$ cat config.mk
export PLATFORM = asap7
export DESIGN_NAME = bt_cmd_parser_flat
export DESIGN_NICKNAME = d
export VERILOG_FILES = /design/src/rtl/bt_cmd_parser_pkg.sv /design/src/rtl/bt_cmd_parser_if.sv /design/src/rtl/bt_cmd_parser_rx_done_edge.sv /design/src/rtl/bt_cmd_parser.sv /design/src/flat_wrapper.sv
export SDC_FILE = /design/constraint.sdc
export NUM_CORES = 1
export LEC_CHECK = 0
export BUFFER_PORTS_ARGS = -buffer_cell BUFx2_ASAP7_75t_R
export CAP_MARGIN = 25
export CELL_PAD_IN_SITES_DETAIL_PLACEMENT = 0
export CELL_PAD_IN_SITES_GLOBAL_PLACEMENT = 1
export CORE_MARGIN = 0.5
export CORE_UTILIZATION = 50
export CORNER = BC
export CTS_CLUSTER_DIAMETER = 8
export CTS_CLUSTER_SIZE = 20
export DETAILED_ROUTE_END_ITERATION = 10
export PLACE_DENSITY_LB_ADDON = 0.08
export SKIP_CTS_REPAIR_TIMING = 1
export SLEW_MARGIN = 15
export SYNTH_ARGS = -nofsm -noshare
export SYNTH_HDL_FRONTEND = slang
export SYNTH_HIERARCHICAL = 1
export SYNTH_MINIMUM_KEEP_SIZE = 0
export SYNTH_SLANG_ARGS = --single-unit
$ cat constraint.sdc
# times in ps, capacitances in fF
create_clock -name Clk -period 320 [get_ports Clk]
set_input_delay 32 -clock Clk [delete_from_list [all_inputs] [get_ports Clk]]
set_output_delay 32 -clock Clk [all_outputs]
set_load 5 [all_outputs]
$ cat src/rtl/bt_cmd_parser_pkg.sv
`default_nettype none
// ============================================================================
// Module : bt_cmd_pkg
// Brief  : Frame constants, command codes and parser state encoding
// Rev    : 1.0
// ============================================================================
package bt_cmd_pkg;

  localparam logic [7:0] SYNC_BYTE = 8'hA5;
  localparam logic [7:0] CHK_KEY   = 8'h5A;

  localparam logic [7:0] CMD_JUMP  = 8'h4A;
  localparam logic [7:0] CMD_START = 8'h53;
  localparam logic [7:0] CMD_DUCK  = 8'h44;
  localparam logic [7:0] CMD_PAUSE = 8'h50;

  typedef enum logic [1:0] {
    WAIT_SYNC = 2'd0,
    WAIT_CMD  = 2'd1,
    WAIT_CHK  = 2'd2
  } state_t;

  function automatic logic is_known_cmd(input logic [7:0] cmd);
    return (cmd == CMD_JUMP) || (cmd == CMD_START) ||
           (cmd == CMD_DUCK) || (cmd == CMD_PAUSE);
  endfunction

endpackage
`default_nettype wire

$ cat src/rtl/bt_cmd_parser_if.sv
`default_nettype none
// ============================================================================
// Module : bt_cmd_parser_if
// Brief  : Receiver byte input and game-command outputs of the parser
// Rev    : 1.0
// ============================================================================
interface bt_cmd_parser_if;
  logic [7:0] RxData;
  logic       RxDone;
  logic       jump_pulse;
  logic       start_pulse;
  logic       duck;
  logic       paused;
  logic       frame_err;
  logic [7:0] last_cmd;

  modport master (
    output RxData, RxDone,
    input  jump_pulse, start_pulse, duck, paused, frame_err, last_cmd
  );

  modport slave (
    input  RxData, RxDone,
    output jump_pulse, start_pulse, duck, paused, frame_err, last_cmd
  );
endinterface
`default_nettype wire

$ cat src/rtl/bt_cmd_parser_rx_done_edge.sv
`default_nettype none
// ============================================================================
// Module : rx_done_edge
// Brief  : Synchronises RxDone and emits a one-cycle strobe per rising edge
// Rev    : 1.0
// ============================================================================
module rx_done_edge (
  input  wire logic Clk,
  input  wire logic Rst_n,
  input  wire logic RxDone,
  output logic      byte_stb
);

  logic r_sync1;
  logic r_sync2;
  logic r_sync3;
  logic r_stb;

  // Registered strobe places byte_stb three cycles after the RxDone rise
  always_ff @(posedge Clk or negedge Rst_n) begin
    if (!Rst_n) begin
      r_sync1 <= 1'b0;
      r_sync2 <= 1'b0;
      r_sync3 <= 1'b0;
      r_stb   <= 1'b0;
    end else begin
      r_sync1 <= RxDone;
      r_sync2 <= r_sync1;
      r_sync3 <= r_sync2;
      r_stb   <= r_sync2 & ~r_sync3;
    end
  end

  assign byte_stb = r_stb;

endmodule
`default_nettype wire

$ cat src/rtl/bt_cmd_parser.sv
`default_nettype none
// ============================================================================
// Module : bt_cmd_parser
// Brief  : Validates {SYNC,CMD,CHK} frames and drives dino game commands
// Rev    : 1.0
// ============================================================================
module bt_cmd_parser
  import bt_cmd_pkg::*;
#(
  parameter int unsigned TIMEOUT_CYC   = 500000,
  parameter int unsigned DUCK_HOLD_CYC = 5000000
) (
  input wire logic        Clk,
  input wire logic        Rst_n,
  bt_cmd_parser_if.slave  bus
);

  localparam int unsigned GAP_W  = $clog2(TIMEOUT_CYC + 1);
  localparam int unsigned DUCK_W = $clog2(DUCK_HOLD_CYC + 1);
  localparam logic [GAP_W-1:0]  C_GAP_LAST = GAP_W'(TIMEOUT_CYC - 1);
  localparam logic [GAP_W-1:0]  C_GAP_MAX  = GAP_W'(TIMEOUT_CYC);
  localparam logic [DUCK_W-1:0] C_DUCK_LD  = DUCK_W'(DUCK_HOLD_CYC);

  logic              w_byte_stb;
  logic [7:0]        w_byte_q;
  state_t            r_state;
  state_t            w_state_nxt;
  logic [7:0]        r_cmd_q;
  logic [GAP_W-1:0]  r_gap;
  logic [DUCK_W-1:0] r_duck_cnt;
  logic              w_cmd_ld;
  logic              w_act;
  logic              w_err;
  logic              w_timeout;

  logic              r_jump;
  logic              r_start;
  logic              r_duck;
  logic              r_paused;
  logic              r_err;
  logic [7:0]        r_last_cmd;

  rx_done_edge u_rx_done_edge (
    .Clk      (Clk),
    .Rst_n    (Rst_n),
    .RxDone   (bus.RxDone),
    .byte_stb (w_byte_stb)
  );

  // RxData is held stable while RxDone is high, so it is read directly on the strobe
  assign w_byte_q = bus.RxData;

  always_ff @(posedge Clk or negedge Rst_n) begin
    if (!Rst_n) begin
      r_state <= WAIT_SYNC;
      r_cmd_q <= 8'h00;
    end else begin
      r_state <= w_state_nxt;
      if (w_cmd_ld) begin
        r_cmd_q <= w_byte_q;
      end
    end
  end

  always_comb begin
    w_state_nxt = r_state;
    w_cmd_ld    = 1'b0;
    w_act       = 1'b0;
    w_err       = 1'b0;
    w_timeout   = (r_state != WAIT_SYNC) && !w_byte_stb && (r_gap == C_GAP_LAST);
    if (w_byte_stb) begin
      case (r_state)
        WAIT_SYNC: begin
          if (w_byte_q == SYNC_BYTE) begin
            w_state_nxt = WAIT_CMD;
          end
        end
        WAIT_CMD: begin
          if (w_byte_q != SYNC_BYTE) begin
            w_cmd_ld    = 1'b1;
            w_state_nxt = WAIT_CHK;
          end
        end
        WAIT_CHK: begin
          w_state_nxt = WAIT_SYNC;
          if ((w_byte_q == (r_cmd_q ^ CHK_KEY)) && is_known_cmd(r_cmd_q)) begin
            w_act = 1'b1;
          end else begin
            w_err = 1'b1;
          end
        end
        default: w_state_nxt = WAIT_SYNC;
      endcase
    end else if (w_timeout) begin
      w_state_nxt = WAIT_SYNC;
      w_err       = 1'b1;
    end
  end

  // Inter-byte gap timer; idle in WAIT_SYNC so it starts fresh with each frame
  always_ff @(posedge Clk or negedge Rst_n) begin
    if (!Rst_n) begin
      r_gap <= '0;
    end else if (w_byte_stb || (w_state_nxt == WAIT_SYNC)) begin
      r_gap <= '0;
    end else if (r_gap != C_GAP_MAX) begin
      r_gap <= r_gap + GAP_W'(1);
    end
  end

  always_ff @(posedge Clk or negedge Rst_n) begin
    if (!Rst_n) begin
      r_jump     <= 1'b0;
      r_start    <= 1'b0;
      r_paused   <= 1'b0;
      r_err      <= 1'b0;
      r_last_cmd <= 8'h00;
    end else begin
      r_jump  <= w_act && (r_cmd_q == CMD_JUMP);
      r_start <= w_act && (r_cmd_q == CMD_START);
      r_err   <= w_err;
      if (w_act) begin
        r_last_cmd <= r_cmd_q;
      end
      if (w_act && (r_cmd_q == CMD_PAUSE)) begin
        r_paused <= ~r_paused;
      end else if (w_act && (r_cmd_q == CMD_START)) begin
        r_paused <= 1'b0;
      end
    end
  end

  // Duck hold: a repeat 'D' reloads the counter, so the level never dips
  always_ff @(posedge Clk or negedge Rst_n) begin
    if (!Rst_n) begin
      r_duck     <= 1'b0;
      r_duck_cnt <= '0;
    end else if (w_act && (r_cmd_q == CMD_DUCK)) begin
      r_duck     <= 1'b1;
      r_duck_cnt <= C_DUCK_LD;
    end else if (r_duck_cnt > DUCK_W'(1)) begin
      r_duck_cnt <= r_duck_cnt - DUCK_W'(1);
    end else if (r_duck_cnt == DUCK_W'(1)) begin
      r_duck_cnt <= '0;
      r_duck     <= 1'b0;
    end
  end

  assign bus.jump_pulse  = r_jump;
  assign bus.start_pulse = r_start;
  assign bus.duck        = r_duck;
  assign bus.paused      = r_paused;
  assign bus.frame_err   = r_err;
  assign bus.last_cmd    = r_last_cmd;

endmodule
`default_nettype wire
$ cat src/flat_wrapper.sv
// flat-port wrapper written by rule: the top's interface ports become plain ports
module bt_cmd_parser_flat import bt_cmd_pkg::*;
#(
  parameter int unsigned TIMEOUT_CYC   = 500000,
  parameter int unsigned DUCK_HOLD_CYC = 5000000
)
  (Clk, Rst_n, bus_RxData, bus_RxDone, bus_jump_pulse, bus_start_pulse, bus_duck, bus_paused, bus_frame_err, bus_last_cmd);
  bt_cmd_parser_if bus_i ();
  input wire logic Clk;
  input wire logic Rst_n;
  input wire logic [$bits(bus_i.RxData)-1:0] bus_RxData;
  input wire logic [$bits(bus_i.RxDone)-1:0] bus_RxDone;
  output wire logic [$bits(bus_i.jump_pulse)-1:0] bus_jump_pulse;
  output wire logic [$bits(bus_i.start_pulse)-1:0] bus_start_pulse;
  output wire logic [$bits(bus_i.duck)-1:0] bus_duck;
  output wire logic [$bits(bus_i.paused)-1:0] bus_paused;
  output wire logic [$bits(bus_i.frame_err)-1:0] bus_frame_err;
  output wire logic [$bits(bus_i.last_cmd)-1:0] bus_last_cmd;
  assign bus_i.RxData = bus_RxData;
  assign bus_i.RxDone = bus_RxDone;
  assign bus_jump_pulse = bus_i.jump_pulse;
  assign bus_start_pulse = bus_i.start_pulse;
  assign bus_duck = bus_i.duck;
  assign bus_paused = bus_i.paused;
  assign bus_frame_err = bus_i.frame_err;
  assign bus_last_cmd = bus_i.last_cmd;
  bt_cmd_parser #(.TIMEOUT_CYC(TIMEOUT_CYC), .DUCK_HOLD_CYC(DUCK_HOLD_CYC)) u_core (.Clk(Clk), .Rst_n(Rst_n), .bus(bus_i));
endmodule
# == Word level (Yosys, flattened, before mapping) ==
# Index checks and enable logic that the tools add are counted.
# totals
regBits,69
latchBits,0
ramBits,0
mem_bits_ro,0
inputBits,11
output_inout_bits,13
mem_count,0
# op_classes
add_sub_neg,2
mul,0
n_div,0
n_lt_le_gt_ge,1
eq_ne,13
n_shift,0
mux,25
bitwise,4
n_reduce_logical,20
# ops
operator,count
23-bit 2-to-1 mux,3
19-bit 2-to-1 mux,2
8-bit by 7-bit equality test with 1-bit output (second input constant),4
23-bit by 1-bit equality test with 1-bit output (second input constant),1
23-bit by 1-bit > comparator with 1-bit output (second input constant),1
23-bit by 1-bit subtractor with 23-bit output (second input constant),1
19-bit by 1-bit adder with 19-bit output (second input constant),1
19-bit equality test (second input constant),1
19-bit inequality test (second input constant),1
1-bit 2-to-1 mux,15
8-bit equality test,1
8-bit equality test (second input constant),1
2-bit 2-to-1 mux,4
8-bit inequality test (second input constant),1
2-bit nonzero test,4
1-bit logical AND,7
2-bit zero test,2
1-bit logical OR,4
4-bit NOT,1
2-bit case mux with 2 select lines,1
3-bit nonzero test,1
2-bit by 1-bit equality test with 1-bit output (second input constant),1
2-bit equality test (second input constant),1
2-bit by 1-bit inequality test with 1-bit output (second input constant),1
other kinds (4),5

# == Logic depth before layout (Yosys ltp) ==
# Gate-level depths: netlist (run 1).
# logic_depth
ltp_word,11
ltp_mapped,8
mapped_depth_nobuf,6

# == Cells and area by module ==
# Netlist (run 1), hierarchy kept.
# modules_own_cells
mod,instances,cells_each,area_per_inst_um2,seq_area_each_um2
bt_cmd_parser,1,333,50.695,24.640
rx_done_edge,1,9,1.881,1.516

# == Worst setup path after synthesis (run 1) ==
# Ideal clock, no wire load.
# synth_path
kind,register to register
from,register u_core.r_gap[1]
to,register u_core.r_gap[16]
setup_ps,14.6
t_arrival_ps,236.0
t_required_ps,305.4
slack_ps,69.5
path_stages_with_launch,7
n_path_buf,0
synth_period_minus_slack_ps,250.5
path_cell_list,DFFASRHQNx1 > OR5x2 > OR4x2 > OR4x2 > OR2x6 > XOR2x2 > AND2x4
# synth_via
elab_chain_len,7
word_cells_on_any_way,11
# synth_lines
element,line,source
"start, declared",bt_cmd_parser.sv:29,logic [GAP_W-1:0] r_gap;
"start signal, assigned",bt_cmd_parser.sv:107,r_gap <= r_gap + GAP_W'(1);
"parallel branches: the longest is 7 deep, another holds 19-bit by 1-bit adder with 19-bit output",--,
# Several ways; the timed one is not identified. The select of a mux whose other input is x is not followed.
# A chain may end at the register's enable or synchronous reset.

# == Worst setup path in the final report (run 1) ==
# layout_path
from,register u_core.r_cmd_q[0]
to,register u_core.r_duck_cnt[3]
# layout_via
elab_chain_len,10
word_cells_on_any_way,15
# layout_lines
element,line,source
"start, declared",bt_cmd_parser.sv:28,logic [7:0] r_cmd_q;
"start signal, assigned",bt_cmd_parser.sv:60,r_cmd_q <= w_byte_q;
8-bit by 7-bit equality test with 1-bit output,bt_cmd_parser_pkg.sv:24,return (cmd == CMD_JUMP) || (cmd == CMD_START) ||
1-bit logical OR (2 in series),bt_cmd_parser_pkg.sv:24,
1-bit logical OR,bt_cmd_parser_pkg.sv:25,(cmd == CMD_DUCK) || (cmd == CMD_PAUSE);
1-bit logical AND,bt_cmd_parser.sv:86,if ((w_byte_q == (r_cmd_q ^ CHK_KEY)) && is_known_cmd(r_cmd_q)) begin
1-bit 2-to-1 mux,bt_cmd_parser.sv:86,
1-bit 2-to-1 mux,bt_cmd_parser.sv:72,case (r_state)
1-bit 2-to-1 mux,bt_cmd_parser.sv:71,if (w_byte_stb) begin
1-bit logical AND (*),bt_cmd_parser.sv:138,end else if (w_act && (r_cmd_q == CMD_DUCK)) begin
3-bit nonzero test (no line) / 23-bit 2-to-1 mux (equally long branches),--,
"end signal, assigned",bt_cmd_parser.sv:142,r_duck_cnt <= r_duck_cnt - DUCK_W'(1);
"end, declared",bt_cmd_parser.sv:30,logic [DUCK_W-1:0] r_duck_cnt;
# Every way passes the cells marked *; elsewhere a longest branch is shown, timed or not.

==> flow_summary.yaml, run 1 <==
hold_path:
  hold_path.class: "input port to flip-flop"
route:
  first_pass_iters: 4
  viasPerCell: 6.36
  drc: 0
  vias: 3313
  wl_per_cell_um: 1.55
  wl_um: 810
  drt-initial-drc-count: 46
  antenna_left: 0
critical_path:
  rrSetupSlack_ps: 53
  worstSetupEndpointType: "flip-flop"
  setup.worst_path.class: "flip-flop to flip-flop"
  cp_max_fo: 15
  critPathArrivalTime_ps: 310
  crit_family: "simple AND/OR/NAND/NOR gates"
  worstSetupStartpointType: "flip-flop"
  crit_top_cell: "AND4x1"
  cp_slowest_cell: "DFFASRHQNx1"
  cp.required_ps: 363
  path_cells: "XOR2x2, AND4x1, AND5x2, AND4x1, NOR2x2, OA211x2"
  crit_buf_inv: 0
  slowest_delay_ps: 63
clocking:
  clock_sinks: 69
  clock-root-buffer: "BUFx2"
  clk_latency_ps: 47
  cts_max_level: 3
  cts_tree: "done"
  cts_buffers: 9
  clockBufferDepth: 2
  clkTransAtPathRegs_ps: 28
sta:
  min_period_over_period_pct: 83.4
  finClkSkew_ps: 4.78
  final_hold_viol_count: 0
  fin_tns_setup_ps: 0
  worst_pin_slew_ps: 144
  finalCriticalPeriod_ps: 267
  grt_setup_unrepaired: "false"
  fin_worst_hold_slack_ps: 6.22
  drv_slew: 0
  clock.fmax_ghz: 3.75
  setup_viol: 0
  max-slew-margin-rel_pct: 55.0
cells_and_area:
  drive_gt1_share_pct: 30.9
  area_growth_pct: 16.3
  final_cells: 521
  diodes: 0
  final_net_count: 453
pwr:
  p_leak_nw: 31.4
  power_density_mw_per_mm2: 13400
  power_w: 0.000820
  ir_worst_vdd_v: 0.00452
global_route:
  grt_pass1_wl_um: 1350
  first_global_vias: 2994
  grt_usage_pct: 8.39
  grt_max_degree: 70
  grt-ovfl-total: 0
floorplan:
  start_util_pct: 51.6
  die_x_um: 11.3
  fp.dieH_um: 11.3
  die_area_um2: 127
  placement_rows: 37
  io_pins: 24
  fp.coreArea_um2: 102
place:
  dp_hpwl_um: 577
  portBuffers: 23
  dp_cells: 498
  place_congestion: 0.533
synthesis:
  syn_inst: 342
  seq_area_frac_synth_pct: 49.8
  yosysUniqueCellTypes: 34
  netlist_area_um2: 52.6
  ys_warn_count: 34
  syn_avg_cell_area_um2: 0.154
  ys_ff_latch: 69
run:
  drv_cap: 0
run_status:
  status: "complete, no violations"
==> flip-flops by register name, summed over array words and instances (netlist names) <==
register,flops
u_core/r_duck_cnt,23
u_core/r_gap,19
u_core/bus.last_cmd,8
u_core/r_cmd_q,8
u_core/r_state,2
u_core/bus.duck,1
u_core/bus.frame_err,1
u_core/bus.jump_pulse,1
u_core/bus.paused,1
u_core/bus.start_pulse,1
u_core/u_rx_done_edge/byte_stb,1
u_core/u_rx_done_edge/r_sync1,1
u_core/u_rx_done_edge/r_sync2,1
u_core/u_rx_done_edge/r_sync3,1
==> cells by family after synthesis <==
group	count (synthesis)	share of synthesized area (%)
compound gates	50	9.98
buf+inv	48	4.60
other cells	2	0.166
xor+xnor	28	8.54
flops	69	49.8
simple gates	145	27.0
==> cell type report <==
type	count	area (µm²)
timing repair buffer	31	2.52
inverter	39	1.75
sequential	69	26.2
tie	69	3.02
clock buffer	12	1.30
clock inverter	4	0.335
multi-input combinational	223	23.9
tap	74	2.16
fill	568	40.8
==> worst reg2reg max path, stage delays in order (launching register included) <==
cell and delay [ps]:
DFFASRHQNx1 63, XOR2x2 31, AND4x1 23, AND5x2 27, AND4x1 45, NOR2x2 32, OA211x2 43
==> layer usage <==
layer	GRT usage [%]	wire length, µm	vias up
M1	-	-	1290
M2	20.3	330	1841
M3	16.5	407	156
M4	1.59	51	26
M5	3.01	20	0
M6	0	0	0
M7	0	0	-
==> placed cells by master (no fill, tap or decap), drive strengths merged <==
master      n
NOR2       12
BUF        43
OA21       14
AOI21       4
AND4       25
OR4         3
OAI21       8
OR3        10
AOI22       1
NAND3       3
OR5         2
AO21       16
AND2       24
INV        43
AOI211      1
OR2        11
DFFASRHQN  69
XOR2       10
OA211       6
AND3       32
TIEHI      69
NAND2      18
XNOR2      18
AND5        5
==> cells in the mapped netlist <==
cell,number,area [µm²]
AND4x1,25,2.55
BUFx2,8,0.583
AO21x1,16,1.40
OR5x1,1,0.117
BUFx3,1,0.0875
XNOR2x2,18,2.89
TIEHIx1,2,0.0875
OA211x2,6,0.700
AND5x1,4,0.467
AND3x1,32,2.80
NOR2x2,1,0.146
AOI22x1,1,0.146
OR4x1,1,0.102
AND5x2,1,0.292
AOI21x1,4,0.467
XOR2x2,10,1.60
INVx1,38,1.66
AND2x4,2,0.292
OR3x1,8,0.700
NAND3x1,3,0.481
INVx4,1,0.0875
NAND2x1,18,1.57
OR2x6,1,0.175
OA21x2,14,1.43
DFFASRHQNx1,69,26.2
OR3x4,2,0.262
OR5x2,1,0.131
OR4x2,2,0.233
AOI211x1,1,0.175
OR2x4,3,0.350
OR2x2,7,0.612
OAI21x1,8,0.933
AND2x2,22,1.92
NOR2x1,11,0.962
==> path summary, 6_finish.rpt <==
path / cells past startpoint / start / end
hold reg to reg: 1 / u_core/u_rx_done_edge/r_sync1 / u_core/u_rx_done_edge/r_sync2
setup / recovery: 6 / u_core/r_cmd_q[0] / u_core/r_duck_cnt[3]
setup reg to reg: 6 / u_core/r_cmd_q[0] / u_core/r_duck_cnt[3]
max in group asynchronous: 4 / Rst_n / u_core/r_cmd_q[2]
min in group asynchronous: 3 / Rst_n / u_core/r_gap[18]
hold / removal: 3 / bus_RxDone / u_core/u_rx_done_edge/r_sync1
==> through the flow <==
step	worst slack [ps]	instance area, µm²	util, %
floorplan	69.5	55.5	-
global placement	62.5	58.8	57.6
detailed placement	58.6	58.8	57.6
CTS	53.6	60.4	59.2
global route	45.0	61.1	60.0
finish	53.2	61.1	60.0
==> report_power, final <==
part           switching, W  leakage, nW  total (W)  internal, W
Clock              0.000123         1.24   0.000224     0.000101
Combinational     0.0000874         22.7   0.000231     0.000143
Sequential        0.0000611         7.46   0.000366     0.000305
(Power assumes the default switching activity.)
==> inputs of run 2 (changes only) <==
Clock period 320 ps to 280 ps, I/O delays scaled along.
==> run 2 against run 1 <==
Final area increased by 0.43%. Global-route usage increased by 0.11 points. Maximum frequency increased by 4.8%. Clock-buffer cell count increased by 3. First-iteration DRC count increased by 48%. Utilization increased by 0.26 points. Hold slack got worse by 0.81 ps. Non-clock buffer count increased by 6. Critical path depth unchanged. Clock power increased by 10%. Setup slack got worse by 28 ps. Final cell count increased by 0.96%.
==> flow_summary.yaml, run 2 (synthesis results as in run 1) <==
run_status:
  status: "complete, no violations"
critical_path:
  setup.worst_path.class: "flip-flop to flip-flop"
  slowest_delay_ps: 56
  rr_worst_depth: 6
  cp_num_cells: 6
  worstSetupStartpointType: "flip-flop"
  cp_slowest_cell: "DFFASRHQNx1"
  critPathArrivalTime_ps: 287
  path_cells: "OR5x2, OR4x2, OR4x2, OR2x6, XOR2x2, AND2x4"
  cp_max_fo: 6
  crit_top_cell: "OR4x2"
  crit_family: "simple AND/OR/NAND/NOR gates"
  cp.required_ps: 312
  crit_buf_inv: 0
  worstSetupEndpointType: "flip-flop"
sta:
  finalCriticalPeriod_ps: 255
  fin_tns_setup_ps: 0
  finClkSkew_ps: 3.79
  grt_setup_unrepaired: "false"
  max-slew-margin-rel_pct: 63.6
  fin_worst_hold_slack_ps: 5.41
  final_hold_viol_count: 0
  worst_pin_slew_ps: 117
  setup_viol: 0
  drv_slew: 0
  clock.fmax_ghz: 3.93
  min_period_over_period_pct: 91.0
pwr:
  p_leak_nw: 31.8
  power_w: 0.000929
  power_density_mw_per_mm2: 15100
  ir_worst_vdd_v: 0.00670
clocking:
  clock_sinks: 69
  clockBufferDepth: 2
  clock-root-buffer: "BUFx2"
  cts_tree: "done"
  cts_max_level: 3
  clk_latency_ps: 46
  clkTransAtPathRegs_ps: 23
  cts_buffers: 9
route:
  antenna_left: 0
  wl_um: 820
  first_pass_iters: 3
  drc: 0
  drt-initial-drc-count: 68
  vias: 3357
  wl_per_cell_um: 1.56
  viasPerCell: 6.38
floorplan:
  fp.coreArea_um2: 102
  fp.dieH_um: 11.3
  die_area_um2: 127
  placement_rows: 37
  io_pins: 24
  start_util_pct: 51.6
  die_x_um: 11.3
run:
  drv_cap: 0
cells_and_area:
  diodes: 0
  final_cell_mix: "69 x DFFASRHQNx1, 69 x TIEHIx1, 41 x BUFx2, 38 x INVx1, 32 x AND3x1"
  area_growth_pct: 16.8
  largest_register: "u_core/r_duck_cnt"
  final_util_pct: 60.2
  reg_top3: "u_core/r_duck_cnt (23), u_core/r_gap (19)"
  drive_gt1_share_pct: 31.6
  final_cells: 526
  final_net_count: 459
  largest_reg_flops: 23
place:
  dp_cells: 504
  dp_hpwl_um: 593
  place_congestion: 0.537
  portBuffers: 23
global_route:
  grt_pass1_wl_um: 1350
  grt_max_degree: 37
  grt_util_m2_pct: 20.2
  grt_busiest_layer: "M2"
  use_m3_pct: 16.9
  grt-ovfl-total: 0
  grt_usage_pct: 8.49
  grt_use_m4_pct: 2.23
  first_global_vias: 2992
hold_path:
  hold_depth: 3
  hold_path.class: "input port to flip-flop"
[run 2: cell types whose count changed in the layout (fill, tap and decap cells not counted)]
cell | previous run | this run
INVx4 | 4 | 1
BUFx16f | 1 | 0
BUFx3 | 1 | 6
BUFx6f | 0 | 1
INVx3 | 1 | 0
BUFx12 | 2 | 1
BUFx8 | 1 | 3
BUFx2 | 38 | 41
[run 2: path summary, 6_finish.rpt]
kind                                                       to                           from  slack, ps
worst max-delay path                         u_core/r_gap[16]                u_core/r_gap[1]         25
worst min-delay path                        u_core/r_cmd_q[0]                  bus_RxData[0]          5
worst max register to register               u_core/r_gap[16]                u_core/r_gap[1]         25
worst min register to register  u_core/u_rx_done_edge/r_sync2  u_core/u_rx_done_edge/r_sync1         32
max in group asynchronous                   u_core/r_cmd_q[4]                          Rst_n        196
min in group asynchronous                    u_core/r_gap[14]                          Rst_n         10
[run 2: routing by layer]
layer / wire length, µm / part of all wire [%]
M7: 0 / 0
M6: 0 / 0
M5: 17 / 2.1
M4: 52 / 6.3
M3: 415 / 51
M2: 334 / 41
[run 2: layout make-up]
class | instances | area [µm²]
clock buffer | 15 | 1.56
fill | 576 | 40.5
inverter | 39 | 1.75
multi-input combinational | 223 | 23.9
sequential | 69 | 26.2
tap | 74 | 2.16
tie | 69 | 3.02
timing repair buffer | 37 | 2.86
[run 2: worst register-to-register path, delay by kind of cell, from the launching register on]
kind | cells | stage delay [ps]
DFF | 1 | 56
xor gates and xnor gates | 1 | 25
and+or+nand+nor | 5 | 160
[run 2: report_power, final]
group / leakage [nW] / switching, W / total [W] / internal [W]
combinational: 23.2 / 0.000100 / 0.000264 / 0.000164
clock: 1.16 / 0.000124 / 0.000247 / 0.000123
sequential: 7.46 / 0.0000698 / 0.000418 / 0.000348
[run 2: stage by stage]
stage,area [µm²],setup slack [ps]
5_1_grt,61.4,21.9
3_5_place_dp,59.3,30.5
6_report,61.4,25.3
4_1_cts,60.9,26.1
2_1_floorplan,55.5,29.5
3_3_place_gp,59.3,33.2
==> inputs of run 3 (changes only) <==
Settings changed: BUFFER_PORTS_ARGS -buffer_cell BUFx2_ASAP7_75t_R to -buffer_cell BUFx4_ASAP7_75t_R, CTS_BUF_LIST set to BUFx16f_ASAP7_75t_R.
==> run 3 against run 2 <==
Setup slack better by 4.3 ps. Register-to-register slack improved by 4 ps. Clock skew grew 0.13 ps. Final cell count decreased by 1.1%. Critical endpoint is now u_core/r_gap[17].
==> flow_summary.yaml, run 3 (synthesis results as in run 1) <==
floorplan:
  placement_rows: 37
  fp.coreArea_um2: 102
  io_pins: 24
  start_util_pct: 51.6
  die_area_um2: 127
  fp.dieH_um: 11.3
  die_x_um: 11.3
sta:
  grt_setup_unrepaired: "false"
  final_hold_viol_count: 0
  drv_slew: 0
  setup_viol: 0
  finClkSkew_ps: 3.93
  clock.fmax_ghz: 3.99
  worst_pin_slew_ps: 130
  fin_worst_hold_slack_ps: 6.73
  fin_tns_setup_ps: 0
  min_period_over_period_pct: 89.4
  max-slew-margin-rel_pct: 59.3
  finalCriticalPeriod_ps: 250
cells_and_area:
  drive_gt1_share_pct: 29.8
  area_growth_pct: 20.2
  diodes: 0
  largest_reg_flops: 23
  final_cell_mix: "69 x DFFASRHQNx1, 69 x TIEHIx1, 42 x INVx1, 32 x AND3x1, 25 x AND4x1"
  final_net_count: 452
  largest_register: "u_core/r_duck_cnt"
  reg_top3: "u_core/r_duck_cnt (23), u_core/r_gap (19)"
clocking:
  clk_latency_ps: 37
  cts_max_level: 3
  clkTransAtPathRegs_ps: 9
  clock-root-buffer: "BUFx16f"
  cts_buffers: 9
  clock_sinks: 69
  cts_tree: "done"
  clockBufferDepth: 2
run_status:
  status: "complete, no violations"
critical_path:
  cp_max_fo: 12
  rrSetupSlack_ps: 30
  cp.required_ps: 310
  r2r_start: "u_core/r_gap[2]"
  worstSetupStartpointType: "flip-flop"
  setup.worst_path.class: "flip-flop to flip-flop"
  worstSetupEndpointType: "flip-flop"
  timing.rr.end: "u_core/r_gap[17]"
  rr_worst_depth: 6
  critPathArrivalTime_ps: 281
global_route:
  grt_usage_pct: 8.51
  grt_use_m4_pct: 2.33
  grt_max_degree: 70
  grt_util_m2_pct: 20.5
  first_global_vias: 3076
  grt_busiest_layer: "M2"
  grt_pass1_wl_um: 1380
  use_m3_pct: 16.8
  grt-ovfl-total: 0
place:
  place_congestion: 0.538
  portBuffers: 23
  dp_hpwl_um: 574
route:
  drt-initial-drc-count: 88
  wl_per_cell_um: 1.54
  antenna_left: 0
  vias: 3293
  first_pass_iters: 3
  wl_um: 801
  viasPerCell: 6.33
  drc: 0
hold_path:
  holdPathEnd: "u_core/u_rx_done_edge/r_sync1"
  holdCritStartpoint: "bus_RxDone"
  hold_depth: 2
  hold_path.class: "input port to flip-flop"
run:
  drv_cap: 0
pwr:
  ir_worst_vdd_v: 0.00768
  power_density_mw_per_mm2: 18100
  power_w: 0.00114
  p_leak_nw: 34.5
run 3: worst max-delay path by stage:
| stage | startpoint | slack (ps) | endpoint | cells past startpoint |
|---|---|---|---|---|
| after global placement | u_core/r_gap[2] | 36 | u_core/r_gap[16] | 6 |
| after detailed placement | u_core/r_gap[2] | 34 | u_core/r_gap[16] | 6 |
| after global routing | u_core/r_gap[2] | 23 | u_core/r_gap[17] | 6 |
| after CTS | u_core/r_gap[2] | 33 | u_core/r_gap[17] | 6 |
| final | u_core/r_gap[2] | 30 | u_core/r_gap[17] | 6 |
| after floorplan | u_core/r_gap[1] | 29 | u_core/r_gap[16] | 6 |
run 3: per-stage QoR:
stage,cell area (µm²),setup slack [ps],utilization (%),std cells
after global routing,63.2,22.7,62.0,520
after global placement,59.9,35.7,58.7,503
after CTS,63.1,32.7,61.9,519
final,63.2,29.6,62.0,520
after floorplan,55.5,29.5,-,409
after detailed placement,59.9,34.0,58.7,503
run 3: critical path, cell delays in order, from the launching register on:
cell and delay (ps):
DFFASRHQNx1 50, OR5x2 42, BUFx3 18, INVx1 6
AND5x1 36, AOI211x1 33, OA211x2 54
run 3: layer usage:
layer	part of all wire [%]	vias up	wire length, µm
M7	0	-	0
M6	0	0	0
M5	2.0	0	16
M4	5.9	21	47
M3	50	114	404
M2	42	1870	333
M1	-	1288	-
run 3: layout make-up:
| class | instances | area, µm² |
|---|---|---|
| fill | 578 | 38.8 |
| inverter | 39 | 1.75 |
| tie | 69 | 3.02 |
| timing repair buffer | 30 | 2.95 |
| sequential | 69 | 26.2 |
| clock inverter | 7 | 0.350 |
| clock buffer | 9 | 2.89 |
| multi-input combinational | 223 | 23.9 |
| tap | 74 | 2.16 |
run 3: report_power, final:
part	internal, W	switching (W)
sequential	0.000353	0.0000691
combinational	0.000163	0.000100
clock	0.000297	0.000159
total	0.000813	0.000329
